`src/rtl/seq_signed_vedic_mult32_pkg.sv`:
```
// Shared definitions for the sequential signed Vedic multiplier:
// FSM states, nibble width and default operand width.
package vedic_pkg;
    typedef enum logic [1:0] {
        IDLE = 2'd0,
        RUN  = 2'd1,
        SIGN = 2'd2,
        DONE = 2'd3
    } state_e;

    localparam int NIB_W    = 4;
    localparam int OP_W_DEF = 32;
endpackage

```
`src/rtl/seq_signed_vedic_mult32_if.sv`:
```
// Operand/product handshake bundle for seq_signed_vedic_mult32.
interface seq_signed_vedic_mult32_if #(parameter int OP_W = vedic_pkg::OP_W_DEF);
    logic              in_valid;
    logic              in_ready;
    logic [OP_W-1:0]   a;
    logic [OP_W-1:0]   b;
    logic              out_valid;
    logic              out_ready;
    logic [2*OP_W-1:0] p;

    modport master (output in_valid, a, b, out_ready, input in_ready, out_valid, p);
    modport slave  (input in_valid, a, b, out_ready, output in_ready, out_valid, p);
endinterface

```
`src/rtl/seq_signed_vedic_mult32_vedic4.sv`:
```
// Combinational 4x4 unsigned Vedic (Urdhva-Tiryagbhyam) multiplier
// built from four 2x2 Vedic cells.
module vedic_mult_2bit (
    input  logic [1:0] a,
    input  logic [1:0] b,
    output logic [3:0] p
);
    logic c1;
    assign p[0] = a[0] & b[0];
    assign p[1] = (a[1] & b[0]) ^ (a[0] & b[1]);
    assign c1   = (a[1] & b[0]) & (a[0] & b[1]);
    assign p[2] = (a[1] & b[1]) ^ c1;
    assign p[3] = (a[1] & b[1]) & c1;
endmodule

module vedic_mult_4bit (
    input  logic [3:0] a,
    input  logic [3:0] b,
    output logic [7:0] p
);
    logic [3:0] q0, q1, q2, q3;

    vedic_mult_2bit u_ll (.a(a[1:0]), .b(b[1:0]), .p(q0));
    vedic_mult_2bit u_hl (.a(a[3:2]), .b(b[1:0]), .p(q1));
    vedic_mult_2bit u_lh (.a(a[1:0]), .b(b[3:2]), .p(q2));
    vedic_mult_2bit u_hh (.a(a[3:2]), .b(b[3:2]), .p(q3));

    // Cross products land at weight 4, the high pair at weight 16.
    assign p = {4'b0, q0} + {2'b0, q1, 2'b0} + {2'b0, q2, 2'b0} + {q3, 4'b0};
endmodule

```
`src/rtl/seq_signed_vedic_mult32.sv`:
```
// Sequential signed multiplier: one 4x4 Vedic nibble product per RUN cycle
// accumulated on magnitudes, sign applied once at the end.
module seq_signed_vedic_mult32
    import vedic_pkg::*;
#(
    parameter int OP_W = OP_W_DEF
) (
    input logic                      clk,
    input logic                      rst,
    seq_signed_vedic_mult32_if.slave bus
);
    localparam int NIBS  = OP_W / NIB_W;
    localparam int IDX_W = $clog2(NIBS);
    localparam int P_W   = 2 * OP_W;

    state_e             state, state_nxt;
    logic [OP_W-1:0]    ma, mb;
    logic               sgn;
    logic [P_W-1:0]     acc, p_q, pp_sh;
    logic [IDX_W-1:0]   i_q, j_q;
    logic [NIB_W-1:0]   na, nb;
    logic [2*NIB_W-1:0] pp;
    logic [IDX_W+2:0]   sh;
    logic               last, accept;

    // |-2^(OP_W-1)| wraps to 2^(OP_W-1), which fits an unsigned OP_W field.
    function automatic logic [OP_W-1:0] mag(input logic [OP_W-1:0] x);
        return x[OP_W-1] ? (~x + OP_W'(1)) : x;
    endfunction

    assign na     = ma[NIB_W*i_q +: NIB_W];
    assign nb     = mb[NIB_W*j_q +: NIB_W];
    assign sh     = {({1'b0, i_q} + {1'b0, j_q}), 2'b00};
    assign pp_sh  = {{(P_W-2*NIB_W){1'b0}}, pp} << sh;
    assign last   = (i_q == IDX_W'(NIBS-1)) && (j_q == IDX_W'(NIBS-1));
    assign accept = (state == IDLE) && bus.in_valid;

    vedic_mult_4bit u_v4 (.a(na), .b(nb), .p(pp));

    always_comb begin
        state_nxt = state;
        case (state)
            IDLE: if (bus.in_valid) state_nxt = RUN;
            RUN:  if (last)         state_nxt = SIGN;
            SIGN:                   state_nxt = DONE;
            DONE: if (bus.out_ready) state_nxt = IDLE;
            default:                state_nxt = IDLE;
        endcase
    end

    always_ff @(posedge clk or posedge rst) begin
        if (rst) begin
            state <= IDLE;
            ma    <= '0;
            mb    <= '0;
            sgn   <= 1'b0;
            acc   <= '0;
            p_q   <= '0;
            i_q   <= '0;
            j_q   <= '0;
        end else begin
            state <= state_nxt;
            if (accept) begin
                ma  <= mag(bus.a);
                mb  <= mag(bus.b);
                sgn <= bus.a[OP_W-1] ^ bus.b[OP_W-1];
                acc <= '0;
                i_q <= '0;
                j_q <= '0;
            end else if (state == RUN) begin
                acc <= acc + pp_sh;
                j_q <= j_q + IDX_W'(1);
                if (j_q == IDX_W'(NIBS-1))
                    i_q <= i_q + IDX_W'(1);
            end else if (state == SIGN) begin
                // Negating a zero magnitude yields zero, so no -0 can appear.
                p_q <= sgn ? (~acc + P_W'(1)) : acc;
            end
        end
    end

    assign bus.in_ready  = (state == IDLE);
    assign bus.out_valid = (state == DONE);
    assign bus.p         = p_q;
endmodule
```
`src/flat_wrapper.sv`:
```
// flat-port wrapper written by rule: the top's interface ports become plain ports
module seq_signed_vedic_mult32_flat import vedic_pkg::*;
#(
    parameter int OP_W = OP_W_DEF
)
  (clk, rst, bus_in_valid, bus_a, bus_b, bus_out_ready, bus_in_ready, bus_out_valid, bus_p);
  seq_signed_vedic_mult32_if #(.OP_W(OP_W)) bus_i ();
  input logic clk;
  input logic rst;
  input wire logic [$bits(bus_i.in_valid)-1:0] bus_in_valid;
  input wire logic [$bits(bus_i.a)-1:0] bus_a;
  input wire logic [$bits(bus_i.b)-1:0] bus_b;
  input wire logic [$bits(bus_i.out_ready)-1:0] bus_out_ready;
  output wire logic [$bits(bus_i.in_ready)-1:0] bus_in_ready;
  output wire logic [$bits(bus_i.out_valid)-1:0] bus_out_valid;
  output wire logic [$bits(bus_i.p)-1:0] bus_p;
  assign bus_i.in_valid = bus_in_valid;
  assign bus_i.a = bus_a;
  assign bus_i.b = bus_b;
  assign bus_i.out_ready = bus_out_ready;
  assign bus_in_ready = bus_i.in_ready;
  assign bus_out_valid = bus_i.out_valid;
  assign bus_p = bus_i.p;
  seq_signed_vedic_mult32 #(.OP_W(OP_W)) u_core (.clk(clk), .rst(rst), .bus(bus_i));
endmodule
```
`config.mk`:
```
export PLATFORM = asap7
export DESIGN_NAME = seq_signed_vedic_mult32_flat
export DESIGN_NICKNAME = d
export VERILOG_FILES = /design/src/rtl/seq_signed_vedic_mult32_pkg.sv /design/src/rtl/seq_signed_vedic_mult32_if.sv /design/src/rtl/seq_signed_vedic_mult32_vedic4.sv /design/src/rtl/seq_signed_vedic_mult32.sv /design/src/flat_wrapper.sv
export SDC_FILE = /design/constraint.sdc
export NUM_CORES = 1
export LEC_CHECK = 0
export ABC_AREA = 0
export BUFFER_PORTS_ARGS = -buffer_cell BUFx4_ASAP7_75t_R
export CAP_MARGIN = 10
export CORE_MARGIN = 1.2
export CORE_UTILIZATION = 35
export CORNER = BC
export DETAILED_ROUTE_END_ITERATION = 12
export GPL_TIMING_DRIVEN = 0
export PLACE_DENSITY_LB_ADDON = 0.3
export SLEW_MARGIN = 20
export SYNTH_ARGS = -nofsm -noshare
export SYNTH_HDL_FRONTEND = slang
export SYNTH_HIERARCHICAL = 1
export SYNTH_MINIMUM_KEEP_SIZE = 0
export SYNTH_SLANG_ARGS = --single-unit
```
`constraint.sdc`:
```
# times in ps, capacitances in fF
create_clock -name clk -period 1520 [get_ports clk]
set_input_delay 152 -clock clk [delete_from_list [all_inputs] [get_ports clk]]
set_output_delay 152 -clock clk [all_outputs]
set_load 2 [all_outputs]
```
# --- Word-level counts from Yosys, hierarchy flattened ---
# Cells that the tools add are included.
classes:
  add_sub_neg: 10
  n_eq_ne: 8
  n_shift: 3
  mux: 14
  bitwise_logic: 38
  n_reduce_logical: 8
op_table:
  columns: ["operator", "n"]
  rows:
  - ["$mux 64", 3]
  - ["$add 32x1->32 const B", 2]
  - ["$add 64x1->64 const B", 1]
  - ["$add 64x64->64", 1]
  - ["$mux 32", 2]
  - ["$not 32->32", 2]
  - ["$not 64->64", 1]
  - ["$shiftx 32x6->4", 2]
  - ["$shl 8x6->64", 1]
  - ["$and 1x1->1", 24]
  - ["$mux 3", 5]
  - ["$xor 1x1->1", 9]
  - ["$add 7x6->8", 1]
  - ["$add 8x8->8", 1]
  - ["$pmux 2 s4", 1]
  - ["$add 4x6->7", 1]
  - ["$add 3x1->3 const B", 2]
  - ["$eq 3x3->1 const B", 2]
  - ["$mux 2", 3]
  - ["$reduce_and 3->1", 2]
  - ["$add 3x3->4", 1]
  - ["$eq 2x2->1 const B", 2]
  - ["$ne 2x2->1 const B", 2]
  - ["$reduce_bool 2->1", 2]
  - ["6 further kinds", 8]
totals:
  regBits: 201
  inputBits: 68
  out_inout_bits: 66
  word_cells: 89

# --- Depth between registers and ports, before layout ---
# Gate-level depths: netlist (run 1).
depth:
  ltp_word: 11
  mapped_depth: 30
  mapped_depth_nobuf: 26

# --- Hierarchy ---
# The synthesis (run 1) kept the hierarchy.
by_module_without_submodules:
  columns: ["mod", "instances", "cells_each", "area_per_inst_um2", "seq_area_each_um2"]
  rows:
  - ["seq_signed_vedic_mult32", 1, 2484, 302.593, 76.195]
  - ["vedic_mult_2bit", 4, 7, 0.758, 0.000]
  - ["vedic_mult_4bit", 1, 24, 2.756, 0.000]

# --- Worst setup path before layout (run 1) ---
# OpenSTA, ideal clock, no wires.
synth_path:
  path_type: "register to register"
  start: "register u_core.j_q[1]"
  end: "register u_core.acc[61]"
  setup_time_ps: 14.7
  t_arrival_ps: 709.9
  t_required_ps: 1505.3
  path_slack_ps: 795.3
  stages_incl_launch_ff: 31
  n_path_buf: 4
  period_less_slack_ps: 724.7
  cell_sequence: "DFFASRHQNx1 -> BUFx2 -> BUFx2 -> NAND2x1 -> OA211x2 -> AO21x1 -> OA21x2 -> NAND2x1 -> XNOR2x2 -> FAx1 -> NOR2x1 -> FAx1 -> INVx4 -> FAx1 -> XOR2x2 -> XNOR2x2 -> BUFx2 -> INVx1 -> OR3x1 -> BUFx2 -> AND2x2 -> OR4x1 -> AO21x1 -> AO21x1 -> OR4x1 -> OA221x2 -> OA211x2 -> OA31x2 -> OA21x2 -> XOR2x2 -> AO31x2"
synth_via:
  elab_cells_between_ends: 41
  cone_classes: "add/sub (5); shift (2); mux (2); bitwise (32)"
synth_lines:
  columns: ["element", "line", "text"]
  rows:
  - ["start: declaration", "seq_signed_vedic_mult32.sv:20", "logic [IDX_W-1:0] i_q, j_q;"]
  - ["start signal: assignment", "seq_signed_vedic_mult32.sv:72", "j_q <= j_q + IDX_W'(1);"]
  - ["$shiftx 32x6->4", "seq_signed_vedic_mult32.sv:32", "assign nb = mb[NIB_W*j_q +: NIB_W];"]
  - ["net u_core.nb[1]", "seq_signed_vedic_mult32.sv:21", "logic [NIB_W-1:0] na, nb;"]
  - ["$and 1x1->1", "seq_signed_vedic_mult32_vedic4.sv:10", "assign p[1] = (a[1] & b[0]) ^ (a[0] & b[1]);"]
  - ["$xor 1x1->1", "seq_signed_vedic_mult32_vedic4.sv:10", null]
  - ["net u_core.u_v4.q1[1]", "seq_signed_vedic_mult32_vedic4.sv:21", "logic [3:0] q0, q1, q2, q3;"]
  - ["$add 4x6->7", "seq_signed_vedic_mult32_vedic4.sv:29", "assign p = {4'b0, q0} + {2'b0, q1, 2'b0} + {2'b0, q2, 2'b0} + {q3, 4'b0};"]
  - ["$add 7x6->8", "seq_signed_vedic_mult32_vedic4.sv:29", null]
  - ["$add 8x8->8", "seq_signed_vedic_mult32_vedic4.sv:29", null]
  - ["net u_core.pp[6]", "seq_signed_vedic_mult32.sv:22", "logic [2*NIB_W-1:0] pp;"]
  - ["$shl 8x6->64", "seq_signed_vedic_mult32.sv:34", "assign pp_sh = {{(P_W-2*NIB_W){1'b0}}, pp} << sh;"]
  - ["$add 64x64->64", "seq_signed_vedic_mult32.sv:71", "acc <= acc + pp_sh;"]
  - ["$mux 64", "seq_signed_vedic_mult32.sv:70", "end else if (state == RUN) begin"]
  - ["$mux 64", "seq_signed_vedic_mult32.sv:63", "if (accept) begin"]
  - ["end signal: assignment", "seq_signed_vedic_mult32.sv:71", null]
  - ["end: declaration", "seq_signed_vedic_mult32.sv:19", "logic [P_W-1:0] acc, p_q, pp_sh;"]
# The timed path passes the listed nets, and every way through them passes these cells. The select of a mux whose other input is x is not followed.
# A chain may end at the register's enable or synchronous reset.

# --- Worst setup path in the final report (run 1) ---
layout_path:
  start: "register u_core.j_q[1]"
  end: "register u_core.acc[48]"
layout_via:
  elab_cells_between_ends: 41
  cone_classes: "add/sub (5); shift (2); mux (2); bitwise (32)"
layout_lines:
  columns: ["element", "line"]
  rows:
  - ["$shiftx 32x6->4", "seq_signed_vedic_mult32.sv:32"]
  - ["net u_core.nb[3]", "seq_signed_vedic_mult32.sv:21"]
  - ["$and 1x1->1", "seq_signed_vedic_mult32_vedic4.sv:10"]
  - ["$xor 1x1->1", "seq_signed_vedic_mult32_vedic4.sv:10"]
  - ["net u_core.u_v4.q2[1]", "seq_signed_vedic_mult32_vedic4.sv:21"]
  - ["$add 7x6->8", "seq_signed_vedic_mult32_vedic4.sv:29"]
  - ["$add 8x8->8", "seq_signed_vedic_mult32_vedic4.sv:29"]
  - ["net u_core.pp[6]", "seq_signed_vedic_mult32.sv:22"]
  - ["$shl 8x6->64", "seq_signed_vedic_mult32.sv:34"]
  - ["$add 64x64->64", "seq_signed_vedic_mult32.sv:71"]
  - ["$mux 64", "seq_signed_vedic_mult32.sv:70"]
  - ["$mux 64", "seq_signed_vedic_mult32.sv:63"]
# The timed path passes the listed nets, and every way through them passes these cells. The select of a mux whose other input is x is not followed.

==> results of run 1 <==
-- area by class of cell --
class,count,area [um2]
buffer,169,12.3
clock buffer,19,5.15
clock inverter,5,0.904
fill,4638,525
inverter,201,8.86
multi-input combinational,1964,211
sequential,201,76.2
tap,273,7.96
tie,201,8.79
timing repair buffer,138,15.2
-- routing by layer --
layer	up-vias	track usage	routed length, um
M1	9369	-	-
M2	14500	0.250	3570
M3	1851	0.222	4680
M4	264	0.0432	1240
M5	20	0.0304	444
M6	4	0	17
M7	-	0.00129	13
-- metrics by stage --
step / hold WS (ps) / utilization / setup WS (ps) / std cells
2_1_floorplan: 36.9 / - / 795 / 2736
6_report: 38.8 / 0.398 / 692 / 3171
5_1_grt: 40.2 / 0.398 / 680 / 3171
3_3_place_gp: 38.2 / 0.389 / 711 / 3142
3_5_place_dp: 38.6 / 0.391 / 713 / 3147
4_1_cts: 38.8 / 0.398 / 707 / 3171
-- layout by cell type (no fill, tap or decap), types with 19 or more instances in the layout --
cell type	synthesis	routed
AO221x1	19	19
AND4x1	48	48
XNOR2x2	144	144
OA21x2	171	171
OA211x2	74	74
MAJx2	41	41
OR4x1	43	43
OAI21x1	89	89
DFFASRHQNx1	201	201
OR3x1	125	125
INVx1	200	199
AO21x1	300	300
NOR2x1	74	74
TIEHIx1	1	201
NAND2x1	182	182
AO32x1	20	20
BUFx4	1	134
AND2x2	183	183
XOR2x2	59	59
BUFx2	168	169
AOI211x1	28	28
AND3x1	143	143
AOI21x1	53	53
OR2x2	60	60
-- worst max-delay path by stage --
| stage | endpoint | slack [ps] | cells past startpoint |
|---|---|---|---|
| 2_1_floorplan | u_core/acc[61]$_DFFE_PP0P_ | 795 | 30 |
| 3_3_place_gp | u_core/acc[48]$_DFFE_PP0P_ | 711 | 29 |
| 3_5_place_dp | u_core/acc[48]$_DFFE_PP0P_ | 713 | 29 |
| 4_1_cts | u_core/acc[48]$_DFFE_PP0P_ | 707 | 29 |
| 5_1_grt | u_core/acc[52]$_DFFE_PP0P_ | 680 | 29 |
| 6_report | u_core/acc[48]$_DFFE_PP0P_ | 692 | 29 |
-- cells by family after synthesis --
| logic type | Yosys count | synth area share |
|---|---|---|
| AND/OR/NAND/NOR | 913 | 0.272 |
| buffers and inverters | 370 | 0.0687 |
| adder cells (fa/ha/maj) | 49 | 0.0227 |
| AO/OA/AOI/OAI | 798 | 0.283 |
| flip-flops | 201 | 0.247 |
| other | 1 | 0.000142 |
| XOR/XNOR | 204 | 0.106 |
-- sequential cells by signal, indices dropped and copies added (netlist names) --
| register | cells |
|---|---|
| u_core/bus.p | 64 |
| u_core/j_q | 3 |
| u_core/mb | 32 |
| u_core/ma | 32 |
| u_core/sgn | 1 |
| u_core/state | 2 |
| u_core/acc | 64 |
| u_core/i_q | 3 |
==> summary.txt, run 1 <==
CTS
  – Deepest clock path buffer count: 3
  – Cts repair resizes: 0
  – Clk Latency, worst-skew pair: 68 ps
  – TritonCTS buffer count: 14
  – CTS sink count: 201
  – Post-CTS Repair Setup Buffers: 0
  – Depth of the CTS H-tree: 1
  – Hold buffers post-CTS: 0
  – TritonCTS clock tree: built
  – Root Buffer: BUFx8
  – Clk pin slew, worst setup/hold paths: around 14 ps

STA
  – Final setup skew: 7.87 ps
  – Setup_tns: 0 ps
  – Final setup violation count: 0
  – Unrepaired setup endpoints after global routing: no
  – Slew @ Worst Pin: 109 ps
  – Slew HR: 0.661
  – Fin crit share: 0.545
  – Final Hold Vio Count: 0
  – Slew Viols, Final: 0
  – Post-route minimum period: slightly above 800 ps
  – Max Freq: 1210 MHz

Logic synthesis
  – Part of the Yosys area used for sequential elements: 0.247
  – Synth cell types: 45
  – Top cell type by total area after synthesis: DFFASRHQNx1
  – Post-Synthesis Cells: about 2500
  – Synth async-reset ratio: 1.00
  – Mapped Area: 308 um2
  – Post-Syn Area per Cell: 0.122 um2
  – Synth cell count leaders: 300 x AO21x1, 201 x DFFASRHQNx1, 200 x INVx1
  – Count leader, synth: AO21x1
  – Yosys Warn Count: 38
  – #FFs+latches synth: 201
  – Top-area cell type share of the netlist area: 0.247
  – Top post-synthesis cells by area: DFFASRHQNx1 25%, AO21x1 8.5%, XNOR2x2 7.5%
  – Main synth FF type: DFFASRHQNx1

Setup path
  – Worst path buffer plus inverter count: 6
  – Reg2Reg Depth: 29
  – Critical Path AT: a little under 900 ps
  – Crit-path leading delay family: compound AO/OA/AOI/OAI gates
  – Slowest stage delay, CP: between 50 and 60 ps
  – Worst R2R Start: u_core/j_q[1]$_DFFE_PP0P_
  – Crit Path Class: flop to flop
  – Crit-path max FO: 10
  – Critical Path End Type: flop
  – Critical path's most frequent cell: AO21x1
  – Nature of the critical path startpoint: flop
  – Register-to-Register Setup Slack: between 600 and 700 ps
  – CP max-delay cell: DFFASRHQNx1
  – Worst reg2reg endpoint: u_core/acc[48]$_DFFE_PP0P_
  – Crit path from: u_core/j_q[1]$_DFFE_PP0P_
  – Critical Path RT: about 1600 ps

Final layout
  – Share of cells above drive strength 1: 0.381
  – # diodes: 0
  – Area grow syn2layout: 12.3%
  – Fin nets: just under 3000
  – Final Instance Area: roughly 350 um2

Floorplan
  – Die Y-Extent: about 32 um
  – I/O pins: about 130
  – Die area: a little over 1000 um2
  – Initial Utilization: 0.354
  – Rows: approximately 110
  – DIE WIDTH: around 32 um
  – Core Footprint: between 800 and 900 um2

Hold path
  – Hold Path End: u_core/mb[31]$_DFFE_PP0P_
  – Hold Crit Depth: 1
  – Worst hold start: u_core/mb[31]$_DFFE_PP0P_
  – HP Class: flop to flop

Detailed routing
  – Residual DRC: 0
  – First DRT Iteration DRCs: 693
  – WL final: 9.96 mm
  – Via density: approximately 8.2
  – Final antenna-violating net count: 0
  – Via count: 26000
  – Post-detailed-route wirelength per cell: 3.14 um
  – TritonRoute pass-1 iters: 7

Flow run
  – Max-Cap Viols: 0

Global routing
  – First-pass GRT wire length: 14.1 mm
  – Total track usage: 0.112
  – GRT overflow: 0
  – Number of global-route vias before repair: ~22000
  – Largest net degree at the start of global routing: 44

Placement
  – PortBufs: around 130
  – Placed Area: between 300 and 400 um2
  – Placer Congestion: around 0.71
  – HPWL Detailed: slightly below 8 mm

Status
  – Status: completed
Power of run 1 is not shown: default switching activity piles up to over one toggle a cycle in this logic, so the estimate is an artifact.
==> inputs of run 2 (changes only) <==
==> constraint.sdc (replaced) <==
# times in ps, capacitances in fF
create_clock -name clk -period 750 [get_ports clk]
set_input_delay 75 -clock clk [delete_from_list [all_inputs] [get_ports clk]]
set_output_delay 75 -clock clk [all_outputs]
set_load 2 [all_outputs]
==> run 2 against run 1 <==
- flip-flop and latch count stayed put
- highest routed layer unchanged
- register-to-register slack got worse by 670 ps
- sequential share of layout area shrank 0.096 points
- design area is 0.44% higher
- fmax increased by 13%
- via count grew 0.34%
- first-iteration DRC count decreased by 1.6%
- clock-buffer cell count did not move
- critical path depth unchanged
- wire length is the same
- clock skew rose by 0.22 ps
==> summary.txt, run 2 (same netlist as run 1, synthesis figures left out) <==
Final layout
  – # diodes: 0 (unchanged)
  – Finished Core Util: 0.399 (was 0.398)
  – Commonest non-fill, non-tap cell in the layout: AO21x1 (unchanged)
  – Most frequent cells in the layout: 297 x AO21x1, 201 x DFFASRHQNx1, 201 x TIEHIx1 (was 300 x AO21x1, 201 x DFFASRHQNx1, 201 x TIEHIx1)
  – Reg area: 76.2 um2 (unchanged)
  – Share of cells above drive strength 1: 0.387 (was 0.381)
  – Fillers: 4635 (was 4638)
  – Area grow syn2layout: 12.8% (was 12.3%)
  – Multi-input gate area: 211 um2 (about the same)
  – Fin nets: 2974 (was 2966)

Hold path
  – HP Class: input port to async pin (was flop to flop)

Setup path
  – Worst R2R Start: u_core/j_q[0]$_DFFE_PP0P_ (was u_core/j_q[1]$_DFFE_PP0P_)
  – End of the critical path: u_core/acc[61]$_DFFE_PP0P_ (was u_core/acc[48]$_DFFE_PP0P_)
  – Stages on worst setup path: 29 (unchanged)
  – Nature of the critical path startpoint: flop (unchanged)
  – Crit-path max FO: 10 (unchanged)
  – Crit Path Class: flop to flop (unchanged)
  – Crit-path leading delay family: compound AO/OA/AOI/OAI gates (unchanged)
  – Worst reg2reg endpoint: u_core/acc[61]$_DFFE_PP0P_ (was u_core/acc[48]$_DFFE_PP0P_)
  – Critical Path RT: 802 ps (was 1569 ps)
  – CP max-delay cell: DFFASRHQNx1 (unchanged)
  – Crit path from: u_core/j_q[0]$_DFFE_PP0P_ (was u_core/j_q[1]$_DFFE_PP0P_)
  – Slowest stage delay, CP: 41 ps (was 60 ps)
  – Critical Path AT: 785 ps (was 878 ps)
  – Register-to-Register Setup Slack: 17 ps (was 692 ps)
  – Reg2Reg Depth: 29 (unchanged)
  – Worst path buffer plus inverter count: 6 (unchanged)
  – Critical path's most frequent cell: OA21x2 (was AO21x1)
  – Critical Path End Type: flop (unchanged)

CTS
  – Deepest clock path buffer count: 3 (unchanged)
  – TritonCTS buffer count: 14 (unchanged)
  – Root Buffer: BUFx8 (unchanged)
  – Depth of the CTS H-tree: 1 (unchanged)
  – Hold buffers post-CTS: 0 (unchanged)
  – CTS sink count: 201 (unchanged)
  – Clk pin slew, worst setup/hold paths: 14 ps (about the same)
  – Clk Latency, worst-skew pair: 68 ps (about the same)
  – TritonCTS clock tree: built (unchanged)

Detailed routing
  – First DRT Iteration DRCs: 682 (was 693)
  – Final antenna-violating net count: 0 (unchanged)
  – Via count: 26100 (was 26000)
  – Residual DRC: 0 (unchanged)
  – Via density: 8.21 (about the same)
  – TritonRoute pass-1 iters: 5 (was 7)
  – Post-detailed-route wirelength per cell: 3.13 um (was 3.14 um)
  – WL final: 9.96 mm (unchanged)

STA
  – Slew HR: 0.642 (was 0.661)
  – Final Hold Vio Count: 0 (unchanged)
  – Max Freq: 1360 MHz (was 1210 MHz)
  – Final setup skew: 8.09 ps (was 7.87 ps)
  – Post-route minimum period: 733 ps (was 828 ps)
  – Unrepaired setup endpoints after global routing: no (unchanged)
  – Final setup violation count: 0 (unchanged)
  – Slew @ Worst Pin: 115 ps (was 109 ps)
  – Slew Viols, Final: 0 (unchanged)
  – Fin crit share: 0.977 (was 0.545)

Floorplan
  – Die Y-Extent: 32.1 um (unchanged)
  – Rows: 109 (unchanged)
  – Die area: 1030 um2 (unchanged)
  – I/O pins: 134 (unchanged)
  – Core Footprint: 871 um2 (unchanged)
  – DIE WIDTH: 32.1 um (unchanged)
  – Initial Utilization: 0.354 (unchanged)

Global routing
  – First-pass GRT wire length: 14.1 mm (about the same)
  – Number of global-route vias before repair: 22400 (about the same)
  – Total track usage: 0.112 (about the same)
  – Largest net degree at the start of global routing: 44 (unchanged)
  – GRT overflow: 0 (unchanged)

Placement
  – PortBufs: 133 (unchanged)
  – Placer Congestion: 0.708 (unchanged)
  – HPWL Detailed: 7.90 mm (unchanged)

Status
  – Status: completed (unchanged)

Flow run
  – Max-Cap Viols: 0 (unchanged)
## run 2: through the flow
stage | hold WS [ps] | instances | setup slack [ps] | setup TNS (ps) | cell area, um2
6_report | 12.8 | 3179 | 17.3 | 0 | 348
5_1_grt | 7.38 | 3179 | 3.58 | 0 | 348
4_1_cts | 5.82 | 3175 | 2.85 | 0 | 347
3_5_place_dp | 38.6 | 3147 | -57.3 | -1055 | 340
3_3_place_gp | 38.2 | 3142 | -59.5 | -1108 | 339
2_1_floorplan | 36.9 | 2736 | 25.3 | 0 | 317
## run 2: worst register-to-register path, delay by kind of cell (launching register included)
kind,cells,stage delay [ps]
buf+inv,6,103
fa+ha+maj,4,101
xor+xnor,3,72
compound gates,10,241
simple gates,6,161
flops,1,41
## run 2: area by class of cell
type	count	area share
well taps	273	0.0229
inverters	201	0.0256
multi-input cells	1964	0.608
flip-flops and latches	201	0.219
repair buffers	148	0.0463
clock inverters	5	0.00260
tie cells	201	0.0253
clock buffers	19	0.0148
plain buffers	167	0.0358
## run 2: metal layers
metal / wire length, um / GRT usage / share of wire
M6: 25 / 0 / 0.0025
M3: 4680 / 0.223 / 0.47
M4: 1230 / 0.0435 / 0.12
M7: 14 / 0.00129 / 0.0014
M2: 3580 / 0.250 / 0.36
M5: 440 / 0.0291 / 0.044
## run 2: worst min-delay path by stage
| stage | end | slack (ps) | cells after the start |
|---|---|---|---|
| 6_report | u_core/bus.p[0]$_DFFE_PP0P_ | 13 | 2 |
| 3_3_place_gp | u_core/ma[31]$_DFFE_PP0P_ | 38 | 1 |
| 2_1_floorplan | u_core/mb[31]$_DFFE_PP0P_ | 37 | 1 |
| 5_1_grt | u_core/bus.p[0]$_DFFE_PP0P_ | 7 | 2 |
| 3_5_place_dp | u_core/ma[31]$_DFFE_PP0P_ | 39 | 1 |
| 4_1_cts | u_core/bus.p[0]$_DFFE_PP0P_ | 6 | 2 |
## run 2: repair_timing
item / in CTS / in global routing
setup buffers: 5 / 5
pin swaps: 4 / 5
resized for setup: 15 / 12
endpoints found under the setup margin: 40 / 20
Power of run 2 is left out for the same reason.
==> inputs of run 3 (changes only) <==
--- a/config.mk
+++ b/config.mk
@@ -9,12 +9,11 @@
 export BUFFER_PORTS_ARGS = -buffer_cell BUFx4_ASAP7_75t_R
 export CAP_MARGIN = 10
 export CORE_MARGIN = 1.2
-export CORE_UTILIZATION = 35
+export CORE_UTILIZATION = 57
 export CORNER = BC
 export DETAILED_ROUTE_END_ITERATION = 12
 export GPL_TIMING_DRIVEN = 0
 export PLACE_DENSITY_LB_ADDON = 0.3
-export SLEW_MARGIN = 20
 export SYNTH_ARGS = -nofsm -noshare
 export SYNTH_HDL_FRONTEND = slang
 export SYNTH_HIERARCHICAL = 1
==> run 3 against run 2 <==
- clock-buffer cell count fell by 5
- setup slack got worse by 9.2 ps
- global-route usage grew 4.5 points
- core utilization rose by 25 points
- first-iteration DRC count is 5.3% higher
- design area shrank 1.4%
- critical path type unchanged
- critical path depth fell by 1
- wire length down 9.7%
- clock skew shrank 1.7 ps
- non-clock buffer count is 6 lower
- flip-flop and latch count is the same
==> summary.txt, run 3 (same netlist as run 1, synthesis figures left out) <==
Status
  – Status: completed (unchanged)

Hold path
  – HP Class: input port to flop (was input port to async pin)

CTS
  – Deepest clock path buffer count: 3 (unchanged)
  – Clk pin slew, worst setup/hold paths: 16 ps (was 14 ps)
  – Hold buffers post-CTS: 0 (unchanged)
  – Root Buffer: BUFx8 (unchanged)
  – CTS sink count: 201 (unchanged)
  – TritonCTS clock tree: built (unchanged)
  – Clk Latency, worst-skew pair: 65 ps (was 68 ps)
  – Depth of the CTS H-tree: 1 (unchanged)
  – TritonCTS buffer count: 13 (was 14)

Global routing
  – Total track usage: 0.157 (was 0.112)
  – Number of global-route vias before repair: 23400 (was 22400)
  – First-pass GRT wire length: 13.2 mm (was 14.1 mm)
  – Largest net degree at the start of global routing: 59 (was 44)
  – GRT overflow: 0 (unchanged)

Final layout
  – Fin nets: 2967 (was 2974)
  – Final Instance Area: 343 um2 (was 348 um2)
  – # diodes: 0 (unchanged)
  – Area grow syn2layout: 11.2% (was 12.8%)
  – Share of cells above drive strength 1: 0.386 (was 0.387)
  – Commonest non-fill, non-tap cell in the layout: AO21x1 (unchanged)
  – Multi-input gate area: 212 um2 (was 211 um2)
  – Reg area: 76.2 um2 (unchanged)
  – Fillers: 2899 (was 4635)
  – Most frequent cells in the layout: 297 x AO21x1, 201 x DFFASRHQNx1, 201 x TIEHIx1 (unchanged)

Detailed routing
  – First DRT Iteration DRCs: 718 (was 682)
  – Via density: 8.68 (was 8.21)
  – Final antenna-violating net count: 0 (unchanged)
  – DR top layer: M7 (unchanged)
  – Post-detailed-route wirelength per cell: 2.93 um (was 3.13 um)
  – Wl on M2: 2.64 mm (was 3.58 mm)
  – WL final: 9.00 mm (was 9.96 mm)
  – Via count: 26600 (was 26100)
  – Wire length on M3: 4.36 mm (was 4.68 mm)
  – Residual DRC: 0 (unchanged)
  – M4 routed wirelength: 1.45 mm (was 1.23 mm)
  – TritonRoute pass-1 iters: 4 (was 5)

Floorplan
  – Core Footprint: 532 um2 (was 871 um2)
  – I/O pins: 134 (unchanged)
  – Die Y-Extent: 25.7 um (was 32.1 um)
  – Initial Utilization: 0.580 (was 0.354)
  – Die area: 658 um2 (was 1030 um2)
  – DIE WIDTH: 25.7 um (was 32.1 um)
  – Rows: 85 (was 109)

Setup path
  – Critical Path AT: 790 ps (was 785 ps)
  – CP max-delay cell: FAx1 (was DFFASRHQNx1)
  – Slowest stage delay, CP: 44 ps (was 41 ps)
  – Critical Path End Type: flop (unchanged)
  – Crit Path Class: flop to flop (unchanged)
  – Worst path buffer plus inverter count: 5 (was 6)
  – Crit-path max FO: 10 (unchanged)
  – Critical path's most frequent cell: OA21x2 (unchanged)
  – Critical Path RT: 798 ps (was 802 ps)
  – Nature of the critical path startpoint: flop (unchanged)
  – Crit-path leading delay family: compound AO/OA/AOI/OAI gates (unchanged)

Placement
  – Placer Congestion: 0.753 (was 0.708)
  – HPWL Detailed: 7.15 mm (was 7.90 mm)
  – PortBufs: 133 (unchanged)
  – Placed Area: 337 um2 (was 340 um2)

STA
  – Setup_tns: 0 ps (unchanged)
  – Slew Viols, Final: 0 (unchanged)
  – Final Hold Vio Count: 0 (unchanged)
  – Fin crit share: 0.989 (was 0.977)
  – Final setup skew: 6.37 ps (was 8.09 ps)
  – Final setup violation count: 0 (unchanged)
  – Slew @ Worst Pin: 135 ps (was 115 ps)
  – Slew HR: 0.578 (was 0.642)
  – Post-route minimum period: 742 ps (was 733 ps)
  – Max Freq: 1350 MHz (was 1360 MHz)

Flow run
  – Max-Cap Viols: 0 (unchanged)
## run 3: changes by cell type in the layout (fill, tap and decap cells not counted), sizes merged
cell     before  now
BUF         334  323
CKINVDC       2    1
INV         204  207
## run 3: tightest hold or removal path, stage by stage
cell      delay [ps]
BUFx4             17
AOI211x1           9
AOI211x1           8
## run 3: final timing paths
kind | start | end | slack, ps | depth (start not counted)
min | bus_a[24] | u_core/ma[24]$_DFFE_PP0P_ | 32 | 3
min in group asynchronous | rst | u_core/ma[3]$_DFFE_PP0P_ | 34 | 2
max in group asynchronous | rst | u_core/acc[35]$_DFFE_PP0P_ | 577 | 4
min reg2reg | u_core/ma[31]$_DFFE_PP0P_ | u_core/ma[31]$_DFFE_PP0P_ | 39 | 1
max | u_core/j_q[0]$_DFFE_PP0P_ | u_core/acc[61]$_DFFE_PP0P_ | 8 | 28
max reg2reg | u_core/j_q[0]$_DFFE_PP0P_ | u_core/acc[61]$_DFFE_PP0P_ | 8 | 28
## run 3: repair_timing
| item | in CTS | in global routing |
|---|---|---|
| setup endpoints to repair | 34 | 22 |
| pin swaps | 4 | 7 |
| setup buffers | 5 | 1 |
| gates resized for setup | 15 | 18 |
| endpoints found under the hold margin | 0 | 0 |
## run 3: layout make-up
| type | instances | share of cell area |
|---|---|---|
| tap | 170 | 0.0145 |
| tie | 201 | 0.0256 |
| multi-input combinational | 1964 | 0.617 |
| timing repair buffer | 142 | 0.0441 |
| clock buffer | 14 | 0.0116 |
| inverter | 201 | 0.0260 |
| sequential | 201 | 0.222 |
| clock inverter | 7 | 0.00238 |
| buffer | 167 | 0.0366 |
## run 3: through the flow
step / util / setup WS (ps) / hold slack, ps / cells
5_1_grt: 0.645 / -0.696 / 29.8 / 3067
2_1_floorplan: - / 25.3 / 36.9 / 2736
6_report: 0.645 / 8.09 / 32.2 / 3067
3_3_place_gp: 0.631 / -36.0 / 38.4 / 3039
3_5_place_dp: 0.633 / -41.0 / 38.8 / 3042
4_1_cts: 0.644 / 1.50 / 30.2 / 3067
## run 3: layer usage
metal  track usage  vias to the layer above
M4          0.0678                      463
M1               -                     9369
M3           0.325                     2467
M6         0.00187                       12
M7         0.00497                        -
M2           0.319                    14300
M5          0.0505                       36
Power of run 3 is left out for the same reason.
